File: config.mk
export PLATFORM = ihp-sg13g2
export DESIGN_NAME = axi_burst_master_flat
export DESIGN_NICKNAME = d
export VERILOG_FILES = /design/src/rtl/axi_pkg.sv /design/src/rtl/axi_burst_master_if.sv /design/src/rtl/axi_burst_master.sv /design/src/flat_wrapper.sv
export SDC_FILE = /design/constraint.sdc
export NUM_CORES = 1
export LEC_CHECK = 0
export BUFFER_PORTS_ARGS = -buffer_cell sg13g2_buf_1
export CELL_PAD_IN_SITES_DETAIL_PLACEMENT = 0
export CELL_PAD_IN_SITES_GLOBAL_PLACEMENT = 2
export CORE_UTILIZATION = 24
export DETAILED_ROUTE_END_ITERATION = 7
export PLACE_DENSITY = 0.95
export SETUP_SLACK_MARGIN = 0.5
export SYNTH_ARGS = -nofsm -noshare
export SYNTH_HDL_FRONTEND = slang
export SYNTH_SLANG_ARGS = --single-unit
File: constraint.sdc
create_clock -name clk -period 1.68 [get_ports clk]
set_clock_uncertainty 0.05 [all_clocks]
set_input_delay 0.084 -clock clk [delete_from_list [all_inputs] [get_ports clk]]
set_output_delay 0.084 -clock clk [all_outputs]
set_load 0.03 [all_outputs]
File: src/rtl/axi_pkg.sv
// Shared AXI4 definitions for the burst master: burst/response encodings,
// the controller state enum and the AxSIZE helper.
package axi_pkg;

    localparam logic [1:0] BURST_FIXED = 2'b00;
    localparam logic [1:0] BURST_INCR  = 2'b01;
    localparam logic [1:0] BURST_WRAP  = 2'b10;

    localparam logic [1:0] RESP_OKAY   = 2'b00;
    localparam logic [1:0] RESP_EXOKAY = 2'b01;
    localparam logic [1:0] RESP_SLVERR = 2'b10;
    localparam logic [1:0] RESP_DECERR = 2'b11;

    typedef enum logic [2:0] {
        ST_IDLE,
        ST_WADDR,
        ST_WDATA,
        ST_WRESP,
        ST_RADDR,
        ST_RDATA
    } state_t;

    // AxSIZE encoding for a power-of-two beat size in bytes.
    function automatic logic [2:0] size_log2(input int unsigned bytes);
        logic [2:0] result;
        result = 3'd0;
        for (int i = 0; i < 8; i++) begin
            if (bytes == (32'd1 << i)) begin
                result = i[2:0];
            end
        end
        return result;
    endfunction

endpackage

File: src/rtl/axi_burst_master_if.sv
// AXI4 bus bundle between the burst master and a slave.
interface axi_burst_master_if #(
    parameter int ADDR_W = 32,
    parameter int DATA_W = 32,
    parameter int ID_W   = 4
);

    logic [ID_W-1:0]     awid;
    logic [ADDR_W-1:0]   awaddr;
    logic [7:0]          awlen;
    logic [2:0]          awsize;
    logic [1:0]          awburst;
    logic                awvalid;
    logic                awready;

    logic [DATA_W-1:0]   wdata;
    logic [DATA_W/8-1:0] wstrb;
    logic                wlast;
    logic                wvalid;
    logic                wready;

    logic [ID_W-1:0]     bid;
    logic [1:0]          bresp;
    logic                bvalid;
    logic                bready;

    logic [ID_W-1:0]     arid;
    logic [ADDR_W-1:0]   araddr;
    logic [7:0]          arlen;
    logic [2:0]          arsize;
    logic [1:0]          arburst;
    logic                arvalid;
    logic                arready;

    logic [ID_W-1:0]     rid;
    logic [DATA_W-1:0]   rdata;
    logic [1:0]          rresp;
    logic                rlast;
    logic                rvalid;
    logic                rready;

    modport master (
        output awid, awaddr, awlen, awsize, awburst, awvalid,
        input  awready,
        output wdata, wstrb, wlast, wvalid,
        input  wready,
        input  bid, bresp, bvalid,
        output bready,
        output arid, araddr, arlen, arsize, arburst, arvalid,
        input  arready,
        input  rid, rdata, rresp, rlast, rvalid,
        output rready
    );

    modport slave (
        input  awid, awaddr, awlen, awsize, awburst, awvalid,
        output awready,
        input  wdata, wstrb, wlast, wvalid,
        output wready,
        output bid, bresp, bvalid,
        input  bready,
        input  arid, araddr, arlen, arsize, arburst, arvalid,
        output arready,
        output rid, rdata, rresp, rlast, rvalid,
        input  rready
    );

endinterface

File: src/rtl/axi_burst_master.sv
// Single-outstanding AXI4 INCR burst initiator: one command in, one AW/AR burst
// out, write beats streamed in, read beats streamed out, one completion pulse.
module axi_burst_master
    import axi_pkg::*;
#(
    parameter int ADDR_W   = 32,
    parameter int DATA_W   = 32,
    parameter int ID_W     = 4,
    parameter int FIXED_ID = 0
) (
    input  logic                clk,
    input  logic                rst,

    input  logic                cmd_valid,
    output logic                cmd_ready,
    input  logic                cmd_write,
    input  logic [ADDR_W-1:0]   cmd_addr,
    input  logic [7:0]          cmd_len,

    input  logic [DATA_W-1:0]   wr_data,
    input  logic [DATA_W/8-1:0] wr_strb,
    input  logic                wr_valid,
    output logic                wr_ready,

    output logic [DATA_W-1:0]   rd_data,
    output logic                rd_last,
    output logic                rd_valid,
    input  logic                rd_ready,

    output logic                done_valid,
    output logic [1:0]          done_resp,

    axi_burst_master_if.master  bus
);

    localparam logic [2:0] BEAT_SIZE = size_log2(DATA_W / 8);

    state_t            state_q, state_d;
    logic [ADDR_W-1:0] addr_q, addr_d;
    logic [7:0]        len_q, len_d;
    logic [7:0]        count_q, count_d;
    logic [1:0]        worst_resp_q, worst_resp_d;
    logic              done_valid_q, done_valid_d;
    logic [1:0]        done_resp_q, done_resp_d;

    always_ff @(posedge clk or negedge rst) begin
        if (!rst) begin
            state_q      <= ST_IDLE;
            addr_q       <= '0;
            len_q        <= '0;
            count_q      <= '0;
            worst_resp_q <= RESP_OKAY;
            done_valid_q <= 1'b0;
            done_resp_q  <= RESP_OKAY;
        end else begin
            state_q      <= state_d;
            addr_q       <= addr_d;
            len_q        <= len_d;
            count_q      <= count_d;
            worst_resp_q <= worst_resp_d;
            done_valid_q <= done_valid_d;
            done_resp_q  <= done_resp_d;
        end
    end

    always_comb begin
        state_d      = state_q;
        addr_d       = addr_q;
        len_d        = len_q;
        count_d      = count_q;
        worst_resp_d = worst_resp_q;
        done_valid_d = 1'b0;
        done_resp_d  = done_resp_q;

        case (state_q)
            ST_IDLE: begin
                if (cmd_valid && cmd_ready) begin
                    addr_d       = cmd_addr;
                    len_d        = cmd_len;
                    count_d      = '0;
                    worst_resp_d = RESP_OKAY;
                    state_d      = cmd_write ? ST_WADDR : ST_RADDR;
                end
            end
            ST_WADDR: begin
                if (bus.awready) begin
                    count_d = '0;
                    state_d = ST_WDATA;
                end
            end
            ST_WDATA: begin
                if (wr_valid && bus.wready) begin
                    count_d = count_q + 8'd1;
                    if (count_q == len_q) begin
                        state_d = ST_WRESP;
                    end
                end
            end
            ST_WRESP: begin
                if (bus.bvalid) begin
                    done_valid_d = 1'b1;
                    done_resp_d  = bus.bresp;
                    state_d      = ST_IDLE;
                end
            end
            ST_RADDR: begin
                if (bus.arready) begin
                    count_d = '0;
                    state_d = ST_RDATA;
                end
            end
            ST_RDATA: begin
                // Burst ends on RLAST alone; the beat count is informational only.
                if (bus.rvalid && rd_ready) begin
                    count_d      = count_q + 8'd1;
                    worst_resp_d = (bus.rresp > worst_resp_q) ? bus.rresp : worst_resp_q;
                    if (bus.rlast) begin
                        done_valid_d = 1'b1;
                        done_resp_d  = worst_resp_d;
                        state_d      = ST_IDLE;
                    end
                end
            end
            default: begin
                state_d = ST_IDLE;
            end
        endcase
    end

    // Holding off during the completion pulse makes the next command land one cycle after it.
    assign cmd_ready   = (state_q == ST_IDLE) && !done_valid_q;

    assign bus.awid    = ID_W'(FIXED_ID);
    assign bus.awaddr  = addr_q;
    assign bus.awlen   = len_q;
    assign bus.awsize  = BEAT_SIZE;
    assign bus.awburst = BURST_INCR;
    assign bus.awvalid = (state_q == ST_WADDR);

    assign bus.wdata   = wr_data;
    assign bus.wstrb   = wr_strb;
    assign bus.wlast   = (count_q == len_q);
    assign bus.wvalid  = (state_q == ST_WDATA) && wr_valid;
    assign wr_ready    = (state_q == ST_WDATA) && bus.wready;

    assign bus.bready  = (state_q == ST_WRESP);

    assign bus.arid    = ID_W'(FIXED_ID);
    assign bus.araddr  = addr_q;
    assign bus.arlen   = len_q;
    assign bus.arsize  = BEAT_SIZE;
    assign bus.arburst = BURST_INCR;
    assign bus.arvalid = (state_q == ST_RADDR);

    assign bus.rready  = (state_q == ST_RDATA) && rd_ready;
    assign rd_valid    = (state_q == ST_RDATA) && bus.rvalid;
    assign rd_data     = bus.rdata;
    assign rd_last     = (state_q == ST_RDATA) && bus.rlast;

    assign done_valid  = done_valid_q;
    assign done_resp   = done_resp_q;

    logic unused_ids;
    assign unused_ids = ^{bus.bid, bus.rid};

endmodule

File: src/flat_wrapper.sv
// flat-port wrapper written by rule: the top's interface ports become plain ports
module axi_burst_master_flat import axi_pkg::*;
#(
    parameter int ADDR_W   = 32,
    parameter int DATA_W   = 32,
    parameter int ID_W     = 4,
    parameter int FIXED_ID = 0
)
  (clk, rst, cmd_valid, cmd_ready, cmd_write, cmd_addr, cmd_len, wr_data, wr_strb, wr_valid, wr_ready, rd_data, rd_last, rd_valid, rd_ready, done_valid, done_resp, bus_awid, bus_awaddr, bus_awlen, bus_awsize, bus_awburst, bus_awvalid, bus_awready, bus_wdata, bus_wstrb, bus_wlast, bus_wvalid, bus_wready, bus_bid, bus_bresp, bus_bvalid, bus_bready, bus_arid, bus_araddr, bus_arlen, bus_arsize, bus_arburst, bus_arvalid, bus_arready, bus_rid, bus_rdata, bus_rresp, bus_rlast, bus_rvalid, bus_rready);
  axi_burst_master_if #(.ADDR_W(ADDR_W), .DATA_W(DATA_W), .ID_W(ID_W)) bus_i ();
  input  logic clk;
  input  logic rst;
  input  logic cmd_valid;
  output logic cmd_ready;
  input  logic cmd_write;
  input  logic [ADDR_W-1:0] cmd_addr;
  input  logic [7:0] cmd_len;
  input  logic [DATA_W-1:0] wr_data;
  input  logic [DATA_W/8-1:0] wr_strb;
  input  logic wr_valid;
  output logic wr_ready;
  output logic [DATA_W-1:0] rd_data;
  output logic rd_last;
  output logic rd_valid;
  input  logic rd_ready;
  output logic done_valid;
  output logic [1:0] done_resp;
  output wire logic [$bits(bus_i.awid)-1:0] bus_awid;
  output wire logic [$bits(bus_i.awaddr)-1:0] bus_awaddr;
  output wire logic [$bits(bus_i.awlen)-1:0] bus_awlen;
  output wire logic [$bits(bus_i.awsize)-1:0] bus_awsize;
  output wire logic [$bits(bus_i.awburst)-1:0] bus_awburst;
  output wire logic [$bits(bus_i.awvalid)-1:0] bus_awvalid;
  input wire logic [$bits(bus_i.awready)-1:0] bus_awready;
  output wire logic [$bits(bus_i.wdata)-1:0] bus_wdata;
  output wire logic [$bits(bus_i.wstrb)-1:0] bus_wstrb;
  output wire logic [$bits(bus_i.wlast)-1:0] bus_wlast;
  output wire logic [$bits(bus_i.wvalid)-1:0] bus_wvalid;
  input wire logic [$bits(bus_i.wready)-1:0] bus_wready;
  input wire logic [$bits(bus_i.bid)-1:0] bus_bid;
  input wire logic [$bits(bus_i.bresp)-1:0] bus_bresp;
  input wire logic [$bits(bus_i.bvalid)-1:0] bus_bvalid;
  output wire logic [$bits(bus_i.bready)-1:0] bus_bready;
  output wire logic [$bits(bus_i.arid)-1:0] bus_arid;
  output wire logic [$bits(bus_i.araddr)-1:0] bus_araddr;
  output wire logic [$bits(bus_i.arlen)-1:0] bus_arlen;
  output wire logic [$bits(bus_i.arsize)-1:0] bus_arsize;
  output wire logic [$bits(bus_i.arburst)-1:0] bus_arburst;
  output wire logic [$bits(bus_i.arvalid)-1:0] bus_arvalid;
  input wire logic [$bits(bus_i.arready)-1:0] bus_arready;
  input wire logic [$bits(bus_i.rid)-1:0] bus_rid;
  input wire logic [$bits(bus_i.rdata)-1:0] bus_rdata;
  input wire logic [$bits(bus_i.rresp)-1:0] bus_rresp;
  input wire logic [$bits(bus_i.rlast)-1:0] bus_rlast;
  input wire logic [$bits(bus_i.rvalid)-1:0] bus_rvalid;
  output wire logic [$bits(bus_i.rready)-1:0] bus_rready;
  assign bus_awid = bus_i.awid;
  assign bus_awaddr = bus_i.awaddr;
  assign bus_awlen = bus_i.awlen;
  assign bus_awsize = bus_i.awsize;
  assign bus_awburst = bus_i.awburst;
  assign bus_awvalid = bus_i.awvalid;
  assign bus_i.awready = bus_awready;
  assign bus_wdata = bus_i.wdata;
  assign bus_wstrb = bus_i.wstrb;
  assign bus_wlast = bus_i.wlast;
  assign bus_wvalid = bus_i.wvalid;
  assign bus_i.wready = bus_wready;
  assign bus_i.bid = bus_bid;
  assign bus_i.bresp = bus_bresp;
  assign bus_i.bvalid = bus_bvalid;
  assign bus_bready = bus_i.bready;
  assign bus_arid = bus_i.arid;
  assign bus_araddr = bus_i.araddr;
  assign bus_arlen = bus_i.arlen;
  assign bus_arsize = bus_i.arsize;
  assign bus_arburst = bus_i.arburst;
  assign bus_arvalid = bus_i.arvalid;
  assign bus_i.arready = bus_arready;
  assign bus_i.rid = bus_rid;
  assign bus_i.rdata = bus_rdata;
  assign bus_i.rresp = bus_rresp;
  assign bus_i.rlast = bus_rlast;
  assign bus_i.rvalid = bus_rvalid;
  assign bus_rready = bus_i.rready;
  axi_burst_master #(.ADDR_W(ADDR_W), .DATA_W(DATA_W), .ID_W(ID_W), .FIXED_ID(FIXED_ID)) u_core (.clk(clk), .rst(rst), .cmd_valid(cmd_valid), .cmd_ready(cmd_ready), .cmd_write(cmd_write), .cmd_addr(cmd_addr), .cmd_len(cmd_len), .wr_data(wr_data), .wr_strb(wr_strb), .wr_valid(wr_valid), .wr_ready(wr_ready), .rd_data(rd_data), .rd_last(rd_last), .rd_valid(rd_valid), .rd_ready(rd_ready), .done_valid(done_valid), .done_resp(done_resp), .bus(bus_i));
endmodule
# Word level (Yosys, flattened, before mapping)
# Index checks and enable logic that the tools add are counted.
[word_totals]
word_cells = 70
inputBits = 132
ff_bits = 56
out_inout_bits = 179
[classes]
n_reduce_logical = 19
n_lt_le_gt_ge = 1
n_eq_ne = 14
addsub = 1
mux = 28
[ops]
columns = ["operator", "n"]
rows = [
  ["$mux W8", 5],
  ["$pmux W8 S5", 1],
  ["$mux W3", 9],
  ["$pmux W3 S6", 1],
  ["$mux W2", 6],
  ["$ne A2 B1 Y1 const B", 5],
  ["$logic_and A1 B1 Y1", 9],
  ["$add A8 B1 Y8 const B", 1],
  ["$eq A8 B8 Y1", 1],
  ["$pmux W2 S2", 2],
  ["$reduce_and A8 Y1", 1],
  ["$eq A3 B2 Y1 const B", 2],
  ["$eq A3 B3 Y1 const B", 2],
  ["$ne A2 B2 Y1 const B", 3],
  ["$reduce_and A6 Y1", 1],
  ["$reduce_bool A5 Y1", 1],
  ["$reduce_and A4 Y1", 1],
  ["$reduce_bool A2 Y1", 2],
  ["$eq A3 B1 Y1 const B", 1],
  ["$logic_not A3 Y1", 1],
  ["$mux W1", 3],
  ["$reduce_and A3 Y1", 1],
  ["$gt A2 B2 Y1", 1],
  ["$pmux W1 S2", 1],
  ["2 further kinds", 2],
]

# Logic depth before layout (Yosys ltp)
[depth]
ltp_word = 5
ltp_mapped = 7
depth_no_buf = 5

# Least setup slack after synthesis
# Ideal clock, no wire load.
[synth_path]
path_type = "flip-flop to flip-flop"
startpoint = "reg u_core.len_q[0], in the netlist u_core.bus.arlen[0]"
endpoint = "reg u_core.state_q[0]"
path_buffers = 0
period_less_slack_ns = 1.147
required_time_ns = 1.497
arrival_time_ns = 0.963
stages_incl_launch_ff = 6
setup_time_ns = 0.133
slack_ns = 0.533
cell_sequence = "dfrbpq_1 -> xnor2_1 -> nand4_1 -> nor2_1 -> o21ai_1 -> o21ai_1"
[synth_via]
elab_chain_len = 3
[synth_rtl]
columns = ["element", "line_no", "source"]
rows = [
  ["from (decl)", "axi_burst_master.sv:40", "logic [7:0] len_q, len_d;"],
  ["from (signal assigned)", "axi_burst_master.sv:58", "len_q <= len_d;"],
  ["$eq A8 B8 Y1", "--", ""],
  ["via bus_wlast", "flat_wrapper.sv:37", "output wire logic [$bits(bus_i.wlast)-1:0] bus_wlast;"],
  ["$ne A2 B2 Y1 (no source line)", "--", ""],
  ["$reduce_and A8 Y1 (no source line)", "--", ""],
  ["to (signal assigned)", "axi_burst_master.sv:56", "state_q <= state_d;"],
  ["to (decl)", "axi_burst_master.sv:38", "state_t state_q, state_d;"],
]
# The timed path passes the listed nets, and every way through them passes these cells.
# A chain may end at the register's enable or synchronous reset.

# Final worst setup path
[layout_path]
startpoint = "reg u_core.state_q[0]"
endpoint = "reg u_core.count_q[5]"
[layout_via]
elab_chain_len = 5
word_cells_on_any_way = 15
classes_between = "9 x eq/ne; 1 x mux; 5 x reduce/logical"
[layout_rtl]
columns = ["element", "line_no", "source"]
rows = [
  ["$logic_not A3 Y1", "axi_burst_master.sv:75, axi_burst_master.sv:131", ""],
  ["$logic_and A1 B1 Y1", "axi_burst_master.sv:131", "assign cmd_ready = (state_q == ST_IDLE) && !done_valid_q;"],
  ["$logic_and A1 B1 Y1", "axi_burst_master.sv:77", "if (cmd_valid && cmd_ready) begin"],
  ["$ne A2 B1 Y1 (no source line)", "--", ""],
  ["$reduce_and A6 Y1 (no source line)", "--", ""],
  ["to (signal assigned)", "axi_burst_master.sv:59", "count_q <= count_d;"],
  ["to (decl)", "axi_burst_master.sv:41", "logic [7:0] count_q, count_d;"],
]
# Parallel ways exist; a longest one is shown, timed or not.

==> summary.md <==
| Metric | Value |
|---|---|
| Initial antenna violation count | 0 |
| Synth Instances | 365 |
| Final min period | 1.20 ns |
| Final Max Slew Viols | 0 |
| GRT Util Overall | 4.65% |
| TritonCTS clock tree | done |
| Nets | 582 |
| Compound-gate portion of the synthesized area | 5.58% |
| Peak Freq | 835 MHz |
| Max-cap viol count | 0 |
| GR Overflow Total | 0 |
| Peak VDD IR | 6030 µV |
| Well tap count | 0 |
| Die height | 190 µm |
| Post-synthesis sequential area ratio | 47.7% |
| Core Rows | 40 |
| Bufs on Longest Clock Path | 2 |
| Initial Util | 24.6% |
| 1st-iter DRT viols | 56 |
| Remaining DRCs | 0 |
| First-pass GRT wire length | 18.9 mm |
| Share of cells above drive strength 1 | 10.3% |
| Synth Register Bits | 56 |
| XOR/XNOR share of the synthesized area | 2.02% |
| Final setup fails | 0 |
| Clock latency on the worst-skew pair | 0.17 ns |
| Final Instance Area | 6590 µm² |
| CTS Sinks | 56 |
| Final hold viol count | 0 |
| Worst-path clk slew | 0.03 ns |
| Yosys top cell area share | 47.7% |
| Simple-gate portion of the synthesized area | 12.5% |
| WS Path Type | reg -> reg |
| Synth cell types | 28 |
| Die Width | 190 µm |
| Hold_ws | 0.0477 ns |
| Min-Delay Path Class | in -> reg |
| Core region area | 23400 µm² |
| Metal4 WL | 151 µm |
| Filler instances | 1587 |
| Port Buffers | 148 |
| Final Power | 6.55 mW |
| Syn. warnings | 1 |
| Largest net degree at the start of global routing | 9 |
| Remaining antenna violation count | 0 |
| Die ar. | 36000 µm² |
| Avg Inst Size Synth | 15.8 µm² |
| Area growth syn-to-layout | 14.4% |
| RePlAce Congestion | 0.512 |
| Dominant synthesized flop cell | dfrbpq_1 |
| PnR worst setup slack | 0.482 ns |
| Cts hold-fix bufs | 0 |
| Wirelength per Cell | 29.4 µm |
| Placed cell area | 6060 µm² |
| Nature of the critical path startpoint | register |
| Top post-synthesis cells by count | 127 x buf_1, 56 x dfrbpq_1, 40 x mux2_1, 21 x o21ai_1, 12 x nor2_1 |
| Hpwl dp | 10.7 mm |
| Max FO, Critical Path | 6 |
| Req. time, crit path | 1.69 ns |
| DR WL Metal3 | 6.15 mm |
| Drt pass-1 iters | 4 |
| Status | finished clean |
| Ant. Diodes | 0 |
| # IOs | 311 |
| CP peak stage delay | 0.25 ns |
| Multi-input gate area | 1900 µm² |
| Final wirelength | 13.2 mm |
| Vias in the first global route | 2536 |
| Leading area contributor after synthesis | dfrbpq_1 |
| Wire length on Metal2 | 6.89 mm |
| Pre-CTS setup slack | 0.309 ns |
| Top-count cell post-synth | buf_1 |
| Leakage | 1080 nW |
| Setup TNS | 0 ns |
| Pins over their fanout limit | 0 |
| Register area | 2760 µm² |
| Slew headroom | 90.1% |
| Worst slew pin tran | 0.248 ns |
| DR vias/cell | 5.43 |
| Final period util | 71.3% |
| Via count | 2434 |
| Slowest cell on crit path | and4_2 |
| CTS Buf Count | 9 |
| CP Cell Sequence | buf_8 -> nor2b_2 -> a22oi_1 -> and4_2 -> buf_1 -> a21o_1 -> o21ai_1 |
| Root Buffer | buf_8 |
| Mux cell area share after synthesis | 12.6% |
| PD cells | 994 nW/µm² |
| Largest family of logic cells by synthesized area | buffers and inverters |
| Top cells by area, synth | dfrbpq_1 48%, buf_1 16%, mux2_1 13%, o21ai_1 3.3%, xnor2_1 2.0% |
| Number of H-tree levels | 3 |
| RSZ-0062 raised after global routing | yes |
| Critical Path End Type | register |
| Cell area after synthesis | 5760 µm² |
| Arrival @ worst endpoint | 1.21 ns |
[kinds of logic after synthesis]
group	Yosys count
other	2
AO/OA/AOI/OAI	34
AND/OR/NAND/NOR	80
XOR/XNOR	8
multiplexers	40
flip-flops	56
buffers and inverters	145
[sequential cells by signal, summed over array words and instances, names as in the netlist]
signal,flops
u_core.count_q,8
u_core.worst_resp_q,2
u_core.bus.arlen,8
u_core.bus.araddr,32
u_core.state_q,3
u_core.done_resp,2
u_core.done_valid,1
[where the power goes]
group | internal [mW] | switching [mW]
combinational | 1.10 | 1.82
sequential | 2.61 | 0.305
clock | 0.394 | 0.309
total | 4.11 | 2.44
[per-stage QoR]
step	std cells	util (%)
after floorplan	381	-
after global placement	415	25.9
after detailed placement	416	25.9
after CTS	433	27.4
after global routing	448	28.2
final	448	28.2
[critical path: cells and delay by family (launching register included)]
| kind | cells | cell delay, ns |
|---|---|---|
| DFF | 1 | 0.22 |
| buffers and inverters | 2 | 0.19 |
| AOI/OAI and AO/OA | 3 | 0.30 |
| and+or+nand+nor | 2 | 0.33 |
[area by class of cell]
class	count	share of cell area [%]
clock buffers	9	3.22
inverters	8	0.661
tie cells	18	1.98
repair buffers	195	23.3
flip-flops and latches	56	41.9
multi-input cells	162	28.9
[worst paths after layout]
| check | endpoint | slack (ns) | cells past startpoint | from |
|---|---|---|---|---|
| worst min register to register | u_core.done_resp[0] | 0.24 | 2 | u_core.done_resp[0] |
| worst max-delay path | u_core.count_q[5] | 0.48 | 7 | u_core.state_q[0] |
| worst min-delay path | u_core.bus.araddr[12] | 0.05 | 2 | cmd_addr[12] |
| min in group asynchronous | u_core.bus.araddr[21] | 0.14 | 1 | rst |
| max in group asynchronous | u_core.bus.araddr[5] | 0.93 | 4 | rst |
| worst max register to register | u_core.count_q[5] | 0.48 | 7 | u_core.state_q[0] |
[per-layer routing]
metal	global-route usage (%)	part of all wire [%]	vias up
Metal3	7.73	47	42
Metal2	11.0	52	1121
Metal5	0	0	-
Metal1	-	-	1271
Metal4	0.210	1.1	0
[cell usage in the layout (no fill, tap or decap), drive strengths merged]
| cell type | Yosys | layout |
|---|---|---|
| buf | 137 | 204 |
| dfrbpq | 56 | 56 |
| mux2 | 40 | 40 |
| o21ai | 21 | 21 |
| tielo | 1 | 14 |
| nor2 | 13 | 13 |
| nand2 | 12 | 12 |
| and2 | 11 | 11 |
| nand3 | 10 | 10 |
| nor2b | 9 | 9 |
| inv | 8 | 8 |
| xnor2 | 8 | 8 |
| a21oi | 8 | 8 |
| nand4 | 6 | 6 |
| nand2b | 6 | 6 |
| or2 | 5 | 5 |
| tiehi | 1 | 4 |
| nor3 | 4 | 4 |
| a22oi | 3 | 3 |
| nand3b | 2 | 2 |
| a21o | 2 | 2 |
| and4 | 2 | 2 |
[repair_timing]
action | in CTS | in global routing
setup buffers | 8 | 15
setup endpoints to repair | 53 | 27
pin swaps | 7 | 14
resized for setup | 19 | 19
Power figures use the tool's default switching activity.
